===== src/rtl/serial_compare.sv =====
// serial_compare: MSB-first chunked magnitude comparator, valid/ready in and out.
// Build option: define SERIAL_COMPARE_EARLY_EXIT_EN to finish at the first differing chunk.
module serial_compare #(
    parameter int WIDTH = 16,
    parameter int CHUNK = 4
) (
    input  logic             CLK,
    input  logic             RESET,
    input  logic [WIDTH-1:0] I0,
    input  logic [WIDTH-1:0] I1,
    input  logic             SIGNED,
    input  logic             in_valid,
    output logic             in_ready,
    output logic             O_lt,
    output logic             O_eq,
    output logic             O_gt,
    output logic             out_valid,
    input  logic             out_ready
);
    localparam int N  = WIDTH / CHUNK;
    localparam int CW = (N > 1) ? $clog2(N) : 1;

    typedef enum logic [1:0] {IDLE, SCAN, DONE} state_t;
    state_t r_state, w_next;

    logic [WIDTH-1:0] r_a, r_b;
    logic             r_signed, r_first, r_issue;
    logic [CW-1:0]    r_cnt;
    logic             r_c_vld, r_c_lt, r_c_gt, r_c_last;
    logic             r_lt, r_eq, r_gt;
`ifndef SERIAL_COMPARE_EARLY_EXIT_EN
    logic             r_hit, r_hlt;
`endif

    logic             w_accept, w_finish, w_fin_lt, w_fin_gt, w_fin_eq;
    logic [CHUNK-1:0] w_sfix, w_chunk_a, w_chunk_b;

    // Flipping the sign bit of the top chunk maps two's complement onto unsigned order.
    always_comb begin
        w_sfix          = '0;
        w_sfix[CHUNK-1] = r_first & r_signed;
        w_chunk_a       = r_a[WIDTH-1 -: CHUNK] ^ w_sfix;
        w_chunk_b       = r_b[WIDTH-1 -: CHUNK] ^ w_sfix;
    end

    // The chunk compare is registered first and acted on the following cycle,
    // so the comparator never sits in front of the state/flag logic.
`ifdef SERIAL_COMPARE_EARLY_EXIT_EN
    assign w_finish = r_c_vld & (r_c_lt | r_c_gt | r_c_last);
    assign w_fin_lt = r_c_lt;
    assign w_fin_gt = r_c_gt;
    assign w_fin_eq = ~r_c_lt & ~r_c_gt;
`else
    assign w_finish = r_c_vld & r_c_last;
    assign w_fin_lt = r_hit ? r_hlt  : r_c_lt;
    assign w_fin_gt = r_hit ? ~r_hlt : r_c_gt;
    assign w_fin_eq = ~r_hit & ~r_c_lt & ~r_c_gt;
`endif

    assign w_accept  = in_valid & in_ready;
    assign O_lt      = r_lt;
    assign O_eq      = r_eq;
    assign O_gt      = r_gt;

    always_ff @(posedge CLK) begin
        if (RESET) r_state <= IDLE;
        else        r_state <= w_next;
    end

    always_comb begin
        w_next    = r_state;
        in_ready  = 1'b0;
        out_valid = 1'b0;
        case (r_state)
            IDLE: begin
                in_ready = ~RESET;
                if (in_valid && !RESET) w_next = SCAN;
            end
            SCAN: if (w_finish) w_next = DONE;
            DONE: begin
                out_valid = 1'b1;
                if (out_ready) w_next = IDLE;
            end
            default: w_next = IDLE;
        endcase
    end

    always_ff @(posedge CLK) begin
        if (RESET) begin
            r_a      <= '0;
            r_b      <= '0;
            r_signed <= 1'b0;
            r_first  <= 1'b0;
            r_issue  <= 1'b0;
            r_cnt    <= '0;
            r_c_vld  <= 1'b0;
            r_c_lt   <= 1'b0;
            r_c_gt   <= 1'b0;
            r_c_last <= 1'b0;
            r_lt     <= 1'b0;
            r_eq     <= 1'b0;
            r_gt     <= 1'b0;
`ifndef SERIAL_COMPARE_EARLY_EXIT_EN
            r_hit    <= 1'b0;
            r_hlt    <= 1'b0;
`endif
        end else begin
            case (r_state)
                IDLE: if (w_accept) begin
                    r_a      <= I0;
                    r_b      <= I1;
                    r_signed <= SIGNED;
                    r_cnt    <= CW'(N - 1);
                    r_first  <= 1'b1;
                    r_issue  <= 1'b1;
                    r_c_vld  <= 1'b0;
`ifndef SERIAL_COMPARE_EARLY_EXIT_EN
                    r_hit    <= 1'b0;
`endif
                end
                SCAN: begin
                    if (r_issue) begin
                        r_c_lt   <= w_chunk_a < w_chunk_b;
                        r_c_gt   <= w_chunk_a > w_chunk_b;
                        r_c_last <= (r_cnt == '0);
                        r_c_vld  <= 1'b1;
                        r_first  <= 1'b0;
                        r_issue  <= (r_cnt != '0);
                        if (r_cnt != '0) begin
                            r_a   <= r_a << CHUNK;
                            r_b   <= r_b << CHUNK;
                            r_cnt <= r_cnt - 1'b1;
                        end
                    end
`ifndef SERIAL_COMPARE_EARLY_EXIT_EN
                    // Keep only the most significant difference.
                    if (r_c_vld && (r_c_lt || r_c_gt) && !r_hit) begin
                        r_hit <= 1'b1;
                        r_hlt <= r_c_lt;
                    end
`endif
                    if (w_finish) begin
                        r_lt <= w_fin_lt;
                        r_eq <= w_fin_eq;
                        r_gt <= w_fin_gt;
                    end
                end
                DONE: if (out_ready) begin
                    r_lt    <= 1'b0;
                    r_eq    <= 1'b0;
                    r_gt    <= 1'b0;
                    r_c_vld <= 1'b0;
                end
                default: ;
            endcase
        end
    end
endmodule

===== config.mk =====
export PLATFORM = ihp-sg13g2
export DESIGN_NAME = serial_compare
export DESIGN_NICKNAME = d
export VERILOG_FILES = /design/src/rtl/serial_compare.sv
export SDC_FILE = /design/constraint.sdc
export NUM_CORES = 1
export LEC_CHECK = 0
export BUFFER_PORTS_ARGS = -buffer_cell sg13g2_buf_2
export CELL_PAD_IN_SITES_DETAIL_PLACEMENT = 2
export CELL_PAD_IN_SITES_GLOBAL_PLACEMENT = 2
export CORE_UTILIZATION = 38
export DETAILED_ROUTE_END_ITERATION = 12
export GPL_TIMING_DRIVEN = 0
export PLACE_DENSITY = 0.84
export SETUP_SLACK_MARGIN = 0.3
export SLEW_MARGIN = 15
export SYNTH_ARGS = -nofsm -noshare
export SYNTH_HDL_FRONTEND = slang
export SYNTH_SLANG_ARGS = --single-unit

===== constraint.sdc =====
create_clock -name CLK -period 1.4 [get_ports CLK]
set_clock_uncertainty 0.15 [all_clocks]
set_input_delay 0.28 -clock CLK [delete_from_list [all_inputs] [get_ports CLK]]
set_output_delay 0.28 -clock CLK [all_outputs]
set_load 0.01 [all_outputs]

==> results of run 1 <==
-- timing repair --
action | 4_1_cts | 5_1_grt
setup buffers | 30 | 17
gates resized for setup | 104 | 67
pin swaps | 31 | 43
hold buffers | 0 | 0
setup endpoints to repair | 49 | 50
gates cloned | 0 | 0
-- layer usage --
metal	track usage (%)	vias to the layer above	share of wire (%)
Metal1	-	1328	-
Metal2	26.2	1494	53
Metal3	13.3	142	40
Metal4	0.0215	2	6.6
Metal5	0	-	0.22
-- synth_stat cells (6+ instances only) --
| cell type | number |
|---|---|
| nor3_1 | 52 |
| dfrbpq_1 | 48 |
| and2_1 | 28 |
| a221oi_1 | 25 |
| a21oi_1 | 15 |
| nand2_1 | 15 |
| nand2b_1 | 13 |
| buf_1 | 11 |
| nand3_1 | 11 |
| buf_8 | 9 |
| o21ai_1 | 9 |
| nor2b_1 | 6 |
-- power breakdown --
group	internal [W]	switching [W]
clock	0.000238	0.000371
combinational	0.000311	0.000261
sequential	0.00194	0.0000469
total	0.00249	0.000679
-- sequential cells by signal, indices dropped and copies added, names as in the netlist, 2 cells and up --
signal and cells:
r_state 2, r_cnt 2, r_b 16, r_a 16
-- worst max path at each step --
stage,cells after the start,endpoint
3_3_place_gp,6,r_b[6]
6_report,11,r_issue
4_1_cts,10,r_b[6]
2_1_floorplan,6,r_a[10]
3_5_place_dp,10,r_b[6]
5_1_grt,9,r_b[4]
-- stage by stage --
stage | std cells | utilization, % | setup TNS (ns)
finish | 444 | 62.3 | -2.88
floorplan | 326 | - | 0
CTS | 426 | 56.0 | 0
detailed placement | 387 | 47.1 | -14.00
global route | 444 | 62.3 | -5.02
global placement | 366 | 45.8 | 0
-- cells by family (layout without fill, tap and decap cells) --
kind of cell	Yosys count	count (layout)	share of synthesized area (%)
compound gates	52	52	13.0
xor+xnor	2	2	0.611
buf+inv	30	148	8.29
flops	48	48	49.5
mux	3	3	1.15
other cells	1	48	0.153
simple gates	143	143	27.3
-- critical path, cell delays in order (launching register included) --
cell and delay (ns):
dfrbpq_2 0.21, buf_8 0.08, buf_16 0.07, nand3b_1 0.08, buf_2 0.11, buf_8 0.09
buf_8 0.07, nor2_2 0.14, buf_8 0.13, buf_16 0.08, a221oi_1 0.06, nor2_1 0.14
-- area by class of cell --
type	instances	share of cell area (%)
flip-flops and latches	48	31.0
multi-input cells	200	30.4
repair buffers	109	24.5
plain buffers	27	7.68
tie cells	48	4.58
clock buffers	9	1.72
inverters	3	0.215
==> flow_summary.rst, run 1 <==
.. list-table::
   :header-rows: 1

   * - Metric
     - Value
   * - Core Area
     - 12200 µm²
   * - Max clock buf depth
     - 2
   * - Number of levels the H-tree was split into
     - 3
   * - Worst Path Class, Setup
     - register to register
   * - Tot GR Track Use
     - 9.48%
   * - Depth of the worst register-to-register path
     - 11
   * - Detailed-route via count
     - 2966
   * - Worst endpoint required time
     - 1.35 ns
   * - Transition time at the pin with the least slew margin
     - 0.263 ns
   * - Cell leakage power
     - 362 nW
   * - Total chip power
     - 0.00317 W
   * - Antenna cells
     - 0
   * - Violations in the final reports
     - negative setup slack
   * - Worst hold slack after final layout
     - 0.0599 ns
   * - End of the worst register-to-register path
     - r_issue
   * - DRC violation count after routing
     - 0
   * - Worst setup path startpoint
     - r_state[0]
   * - Post-Place Cell Area
     - 5740 µm²
   * - Detailed Route Iter0 Violations
     - 255
   * - Non-Filler Cell Area, Final
     - 7610 µm²
   * - TritonRoute pass-1 iters
     - 4
   * - Pins over their fanout limit
     - 0
   * - Area of the die
     - 21600 µm²
   * - Port-buffer cells
     - 40
   * - Path type of the worst min-delay path
     - input pin to register
   * - Number of CTS-inserted buffers
     - 9
   * - Most used flip-flop cell after synthesis
     - dfrbpq_1
   * - Number of library cell types mapped by synthesis
     - 29
   * - Maximum clock frequency
     - 651 MHz
   * - Synth Area per Inst
     - 17.0 µm²
   * - Metal4 wirelength from detailed routing
     - 1250 µm
   * - Reg area
     - 2360 µm²
   * - Syn Std Cell Area
     - 4750 µm²
   * - Vias per inst
     - 6.68
   * - Setup Viol. Count Final
     - 42
   * - Starting utilization of the core area
     - 38.9%
   * - TritonCTS sink count
     - 48
   * - # IOs
     - 42
   * - Biggest fanout along the worst timing path
     - 8
   * - Number of global-route vias before repair
     - 2884
   * - Clock transition at the registers of the reported paths
     - 0.06 ns
   * - Most frequent standard cell in the layout excluding fill and tap cells
     - buf_2
   * - Wirelength, routed
     - 18900 µm
   * - Crit start category
     - register
   * - Post-layout minimum cycle time
     - 1.54 ns
   * - Routed length on Metal2
     - 10000 µm
   * - Fraction of post-synthesis cell area in the top cell type by area
     - 49.5%
   * - Cell depth of the worst hold path
     - 3
   * - Start of the worst register-to-register path
     - r_state[0]
   * - Half-perimeter wire length after placement
     - 9050 µm
   * - Post-layout net count
     - 483
   * - Largest cells by area after synthesis
     - dfrbpq_1, nor3_1, a221oi_1
   * - Category of the worst setup path capture point
     - register
   * - Worst-case register-to-register setup slack
     - -0.14 ns
   * - Number of fill cells
     - 662
   * - Number of antenna violations at the first check in global routing
     - 0
   * - Sequential fraction of the synthesis area
     - 49.5%
   * - Final RePlAce weighted congestion
     - 0.474
   * - Yosys synthesis warning count
     - 1
   * - Pin count of the biggest net entering global routing
     - 11
   * - Number of well taps
     - 0
   * - Endpoint with the worst hold slack
     - r_a[1]
   * - Relative area change from synthesis to final layout
     - 60.1%
   * - Post-synthesis cell type with the largest combined area
     - dfrbpq_1
   * - Peak supply drop
     - 9.56 mV
   * - Overflow after GRT
     - 0
   * - Clock network latency to the later pin of the worst-skew pair
     - 0.25 ns
   * - Wire length per cell
     - 42.5 µm
   * - Max-cap violations
     - 0
   * - Unrepaired setup endpoints after global routing
     - true
   * - Number of synthesized register bits
     - 48
   * - Post-route antenna net violation count
     - 0
   * - Worst slew margin
     - 89.5%
   * - Hold violation total from the final report
     - 0
   * - Period utilisation layout
     - 110%
   * - Clock root buffer master
     - buf_4
   * - Area of combinational cells with multiple inputs
     - 2310 µm²
   * - Arrival time at the worst endpoint
     - 1.49 ns
   * - Total length of routed Metal3 wires
     - 7570 µm
   * - Cell count after synthesis
     - 279
   * - Y dimension of the die
     - 147 µm
   * - Pre-CTS WS
     - -0.518 ns
   * - Clock tree from TritonCTS
     - done
   * - Run status
     - complete, but fails checks
   * - Global-route wire length before repair
     - 22100 µm
   * - Worst Setup Slack, final
     - -0.137 ns
   * - Hold_sp
     - I0[1]
   * - Horiz. Die Dim
     - 147 µm
   * - Number of cell rows
     - 29
   * - Max-slew violation count
     - 0
   * - Power density cells
     - 416 nW/µm²
   * - Most frequent cells in the layout
     - buf_2, tiehi, dfrbpq_1, nor3_2
   * - Ratio of cells with drive above 1 in the final layout
     - 39.2%
Power figures use the tool's default switching activity.
==> run 2: changes to the inputs <==
- BUFFER_PORTS_ARGS: -buffer_cell sg13g2_buf_2 -> -buffer_cell sg13g2_buf_4
- RECOVER_POWER: unset -> 100
==> run 2 against run 1 <==
Effect of this change:
- the flow still finishes with violations (negative setup slack)
- worst setup slack better by 0.042 ns
- first-iteration DRC count fell by 8.2%
- core utilization down 3.2 points
- sequential share of layout area rose by 1.6 points
- sequential power hardly changed
- critical endpoint is now r_a[8]
- largest power group unchanged
==> flow_summary.rst, run 2 (synthesis results as in run 1) <==
.. list-table::
   :header-rows: 1

   * - Metric
     - Value
   * - Detailed-route via count
     - 2856
   * - Number of CTS-inserted buffers
     - 9
   * - Post-route antenna net violation count
     - 0
   * - Crit start category
     - register
   * - Area of the die
     - 21600 µm²
   * - Largest delay share family, worst path
     - buffers and inverters
   * - Number of global-route vias before repair
     - 2869
   * - Wirelength, routed
     - 17200 µm
   * - Detailed Route Iter0 Violations
     - 234
   * - Clock network latency to the later pin of the worst-skew pair
     - 0.24 ns
   * - Worst setup path startpoint
     - r_state[0]
   * - Half-perimeter wire length after placement
     - 9320 µm
   * - # IOs
     - 42
   * - Violations in the final reports
     - negative setup slack
   * - Most frequent standard cell in the layout excluding fill and tap cells
     - buf_4
   * - Pin count of the biggest net entering global routing
     - 9
   * - Largest incremental delay on the critical path
     - 0.20 ns
   * - Run status
     - complete, but fails checks
   * - Worst hold slack after final layout
     - 0.0495 ns
   * - Number of antenna violations at the first check in global routing
     - 0
   * - Crit path max-delay cell type
     - dfrbpq_2
   * - Period utilisation layout
     - 107%
   * - Clock tree from TritonCTS
     - done
   * - TritonRoute pass-1 iters
     - 4
   * - Arrival time at the worst endpoint
     - 1.45 ns
   * - Start of the worst register-to-register path
     - r_state[0]
   * - Cts-stage hold buffer count
     - 0
   * - Worst Path Class, Setup
     - register to register
   * - Clock root buffer master
     - buf_4
   * - Number of levels the H-tree was split into
     - 3
   * - Core Area
     - 12200 µm²
   * - DRC violation count after routing
     - 0
   * - Setup Viol. Count Final
     - 14
   * - Hold_sp
     - SIGNED
   * - Port-buffer cells
     - 40
   * - Horiz. Die Dim
     - 147 µm
   * - Ratio of cells with drive above 1 in the final layout
     - 29.9%
   * - Unrepaired setup endpoints after global routing
     - true
   * - Maximum clock frequency
     - 669 MHz
   * - Post-layout net count
     - 474
   * - Worst path buffer plus inverter count
     - 6
   * - Global-route wire length before repair
     - 22000 µm
   * - Category of the worst setup path capture point
     - register
   * - Clock transition at the registers of the reported paths
     - 0.05 ns
   * - Relative area change from synthesis to final layout
     - 52.0%
   * - Most frequent cells in the layout
     - buf_4, tiehi, dfrbpq_1, nor3_1, buf_1
   * - Final Core Density
     - 59.2%
   * - TritonCTS sink count
     - 48
   * - Power density cells
     - 425 nW/µm²
   * - Max-slew violation count
     - 0
   * - Worst slew margin
     - 89.6%
   * - Cell total after placement
     - 388
   * - Cell leakage power
     - 370 nW
   * - Vias per inst
     - 6.57
   * - Max-cap violations
     - 0
   * - Worst Setup Slack, final
     - -0.0947 ns
   * - Final RePlAce weighted congestion
     - 0.475
   * - Max clock buf depth
     - 2
   * - Post-layout minimum cycle time
     - 1.49 ns
   * - Wire length per cell
     - 39.5 µm
   * - Ordered list of cells on the worst path
     - buf_8, buf_16, nor3_2, buf_2, nand2_2, buf_1, buf_2, buf_8, a221oi_1, nor3_1
   * - Count of placed standard cells in the final layout, fillers left out
     - 435
   * - Starting utilization of the core area
     - 38.9%
   * - Hold violation total from the final report
     - 0
   * - Largest registers
     - r_a x16, r_b x16
   * - Worst endpoint required time
     - 1.36 ns
   * - Peak supply drop
     - 5.18 mV
   * - Number of cell rows
     - 29
   * - Antenna cells
     - 0
   * - Pre-CTS WS
     - -0.524 ns
   * - Pins over their fanout limit
     - 0
   * - Overflow after GRT
     - 0
   * - Path type of the worst min-delay path
     - input pin to register
   * - Transition time at the pin with the least slew margin
     - 0.261 ns
   * - Number of well taps
     - 0
   * - Biggest fanout along the worst timing path
     - 5
   * - Y dimension of the die
     - 147 µm
   * - Tot GR Track Use
     - 9.45%
==> run 2: cell count changes in the layout (fill, tap and decap cells not counted), moves of 3 or more <==
| cell | delta |
|---|---|
| a21oi_2 | -3 |
| nor3_2 | -23 |
| a21oi_1 | +3 |
| buf_8 | -3 |
| buf_2 | -42 |
| buf_1 | +7 |
| buf_16 | -7 |
| nor3_1 | +23 |
| buf_4 | +34 |
==> run 2: worst min-delay path: stages <==
cell     delay, ns
buf_4         0.06
nand2_2       0.03
o21ai_1       0.04
==> run 2: stage by stage <==
step / area (µm²) / TNS [ns] / power [W]
final: 7220 / -0.449 / 0.00307
after global routing: 7220 / -2.21 / 0.00317
after CTS: 6880 / -0.0137 / 0.00297
after detailed placement: 5970 / -14.29 / 0.00235
after global placement: 5810 / 0 / 0.00232
after floorplan: 5230 / 0 / 0.00221
==> run 2: per-layer routing <==
metal   part of all wire (%)  routed length (µm)  track usage (%)  vias to the layer above
Metal5                  0.19                  32                0                        -
Metal4                   5.1                 884            0.300                        2
Metal3                    39                6700             13.3                      109
Metal2                    56                9550             25.8                     1435
Metal1                     -                   -                -                     1310
==> run 2: area by class of cell <==
type,count,area (µm²)
clock buffer,9,131
multi-input combinational,200,2120
buffer,27,610
fill,709,4980
timing repair buffer,100,1640
sequential,48,2360
inverter,3,16.3
tie,48,348
==> run 2: final timing paths <==
path                            depth (start not counted)  slack (ns)       end
worst min-delay path                                    3        0.05  r_signed
worst max register to register                         10       -0.09    r_a[8]
worst max-delay path                                   10       -0.09    r_a[8]
worst min register to register                          2        0.18   r_first
==> run 2: timing repair <==
item                       4_1_cts  5_1_grt
setup buffers                   21       17
gates cloned                     0        0
resized for setup               90       31
setup endpoints to repair       49       50
hold endpoints to repair         0        0
pin swaps                       32       35
==> run 2: power by group <==
part           total (W)  internal (W)  switching [W]
registers        0.00198       0.00194      0.0000413
logic           0.000517      0.000280       0.000236
clock network   0.000566      0.000237       0.000329
==> run 3: changes to the inputs <==
- CORE_MARGIN: unset -> 30
==> run 3 against run 2 <==
Effect of this change:
- largest power group unchanged
- total power increased by 2.1%
- global-route usage is 1.5 points lower
- the run still ends with negative setup slack unresolved
- worst setup slack lost 0.094 ns
==> flow_summary.rst, run 3 (synthesis results as in run 1) <==
.. list-table::
   :header-rows: 1

   * - Metric
     - Value
   * - Max-slew violation count
     - 0
   * - Wirelength, routed
     - 19700 µm
   * - Antenna cells
     - 0
   * - Cell-internal power
     - 0.00248 W
   * - Violations in the final reports
     - negative setup slack
   * - End of the worst register-to-register path
     - r_b[14]
   * - Horiz. Die Dim
     - 172 µm
   * - Path type of the worst min-delay path
     - input pin to register
   * - Metal2 demand-to-capacity share in global routing
     - 21.7%
   * - Max-cap violations
     - 0
   * - Clock transition at the registers of the reported paths
     - 0.06 ns
   * - Most used routing layer in global routing
     - Metal2
   * - Overflow after GRT
     - 0
   * - Worst slew margin
     - 89.4%
   * - Number of levels the H-tree was split into
     - 3
   * - DRC violation count after routing
     - 0
   * - Hold violation total from the final report
     - 0
   * - Starting utilization of the core area
     - 38.9%
   * - Crit start category
     - register
   * - Metal4 track demand over resource
     - 0.600%
   * - Most frequent cells in the layout
     - buf_4, tiehi, dfrbpq_1, nor3_1, buf_8
   * - Most frequent standard cell in the layout excluding fill and tap cells
     - buf_4
   * - Number of CTS-inserted buffers
     - 9
   * - Number of global-route vias before repair
     - 3022
   * - Category of the worst setup path capture point
     - register
   * - Total chip power
     - 0.00313 W
   * - Detailed-route via count
     - 3050
   * - Worst setup path startpoint
     - r_state[0]
   * - Pins over their fanout limit
     - 0
   * - Start of the worst register-to-register path
     - r_state[0]
   * - Setup Total Neg Slack
     - -1.93 ns
   * - Biggest fanout along the worst timing path
     - 6
   * - P_sw
     - 0.000654 W
   * - Post-route antenna net violation count
     - 0
   * - Number of well taps
     - 0
   * - Detailed Route Iter0 Violations
     - 294
   * - Worst Path Class, Setup
     - register to register
   * - Port-buffer cells
     - 40
   * - Clk network pwr share
     - 19.0%
   * - Half-perimeter wire length after placement
     - 9860 µm
   * - Global-route wire length before repair
     - 24700 µm
   * - Largest registers
     - r_a x16, r_b x16
   * - Power density cells
     - 426 nW/µm²
   * - Setup Viol. Count Final
     - 31
   * - Cell leakage power
     - 370 nW
   * - Arrival time at the worst endpoint
     - 1.56 ns
   * - Unrepaired setup endpoints after global routing
     - true
   * - Flop pwr share
     - 63.5%
   * - Wire length per cell
     - 44.8 µm
   * - Clock root buffer master
     - buf_4
   * - TritonRoute pass-1 iters
     - 4
   * - Fraction of power spent switching nets
     - 20.9%
   * - Run status
     - complete, but fails checks
   * - Vias per inst
     - 6.95
   * - Y dimension of the die
     - 172 µm
   * - Metal3 usage in global routing
     - 10.7%
   * - Peak supply drop
     - 4.38 mV
   * - Worst endpoint required time
     - 1.37 ns
   * - Transition time at the pin with the least slew margin
     - 0.266 ns
   * - Final RePlAce weighted congestion
     - 0.495
   * - Relative area change from synthesis to final layout
     - 54.8%
   * - Number of antenna violations at the first check in global routing
     - 0
   * - Combinational group share of total power
     - 17.5%
   * - Maximum clock frequency
     - 629 MHz
   * - Period utilisation layout
     - 113%
   * - Number of cell rows
     - 29
   * - Max clock buf depth
     - 2
   * - Worst Setup Slack, final
     - -0.189 ns
   * - Hold_sp
     - SIGNED
   * - Clock tree from TritonCTS
     - done
   * - Post-layout minimum cycle time
     - 1.59 ns
   * - Post-layout net count
     - 478
   * - Tot GR Track Use
     - 7.92%
   * - Area of the die
     - 29500 µm²
   * - Depth of the worst register-to-register path
     - 11
   * - Endpoint with the worst hold slack
     - r_signed
   * - # IOs
     - 42
   * - Ratio of cells with drive above 1 in the final layout
     - 32.8%
   * - TritonCTS sink count
     - 48
   * - Clock network latency to the later pin of the worst-skew pair
     - 0.26 ns
   * - Worst-case register-to-register setup slack
     - -0.19 ns
   * - Cell depth of the worst hold path
     - 3
   * - Core Area
     - 12200 µm²
   * - Pre-CTS WS
     - -0.542 ns
   * - Pin count of the biggest net entering global routing
     - 9
==> run 3: power by group through the flow <==
stage | sequential (W) | combinational [W] | clock, W
after floorplan | 0.00199 | 0.000221 | 0
after global placement | 0.00200 | 0.000320 | 0
after detailed placement | 0.00200 | 0.000345 | 0
after CTS | 0.00198 | 0.000466 | 0.000550
after global routing | 0.00199 | 0.000575 | 0.000647
final | 0.00199 | 0.000548 | 0.000594
==> run 3: what timing repair did <==
| item | CTS | global route |
|---|---|---|
| gates resized for setup | 115 | 21 |
| pin swaps | 41 | 20 |
| setup buffers | 35 | 7 |
| hold endpoints to repair | 0 | 0 |
| setup endpoints to repair | 50 | 50 |
| hold buffers | 0 | 0 |
==> run 3: worst max path at each step <==
| stage | endpoint |
|---|---|
| 4_1_cts | r_b[6] |
| 5_1_grt | r_b[14] |
| 6_report | r_b[14] |
| 3_5_place_dp | r_b[6] |
| 3_3_place_gp | r_b[5] |
| 2_1_floorplan | r_a[10] |
==> run 3: layout make-up <==
cell class              instances  area (µm²)
repair buffers                104        1800
inverters                       3        16.3
plain buffers                  27         586
clock buffers                   9         131
tie cells                      48         348
multi-input cells             200        2120
flip-flops and latches         48        2360
fillers                       680        4850
==> run 3: critical path, cell delays in order (launching register included) <==
cell      delay (ns)
dfrbpq_2        0.20
buf_8           0.08
buf_16          0.06
nand3b_1        0.07
buf_2           0.10
or2_1           0.14
buf_8           0.11
buf_16          0.08
buf_16          0.07
buf_4           0.07
a221oi_1        0.19
nor3_1          0.11
==> run 3: through the flow <==
| step | hold slack [ns] | std cells | util (%) | area [µm²] |
|---|---|---|---|---|
| finish | 0.0405 | 439 | 60.3 | 7360 |
| global placement | 0.141 | 366 | 47.6 | 5810 |
| detailed placement | 0.152 | 388 | 48.9 | 5970 |
| floorplan | 0.128 | 326 | - | 5230 |
| global route | 0.0284 | 439 | 60.3 | 7360 |
| CTS | 0.0514 | 432 | 58.7 | 7170 |
==> run 3: per-layer routing <==
layer | share of wire [%] | wire [µm]
Metal5 | 0 | 0
Metal4 | 6.8 | 1330
Metal3 | 37 | 7350
Metal2 | 56 | 11000
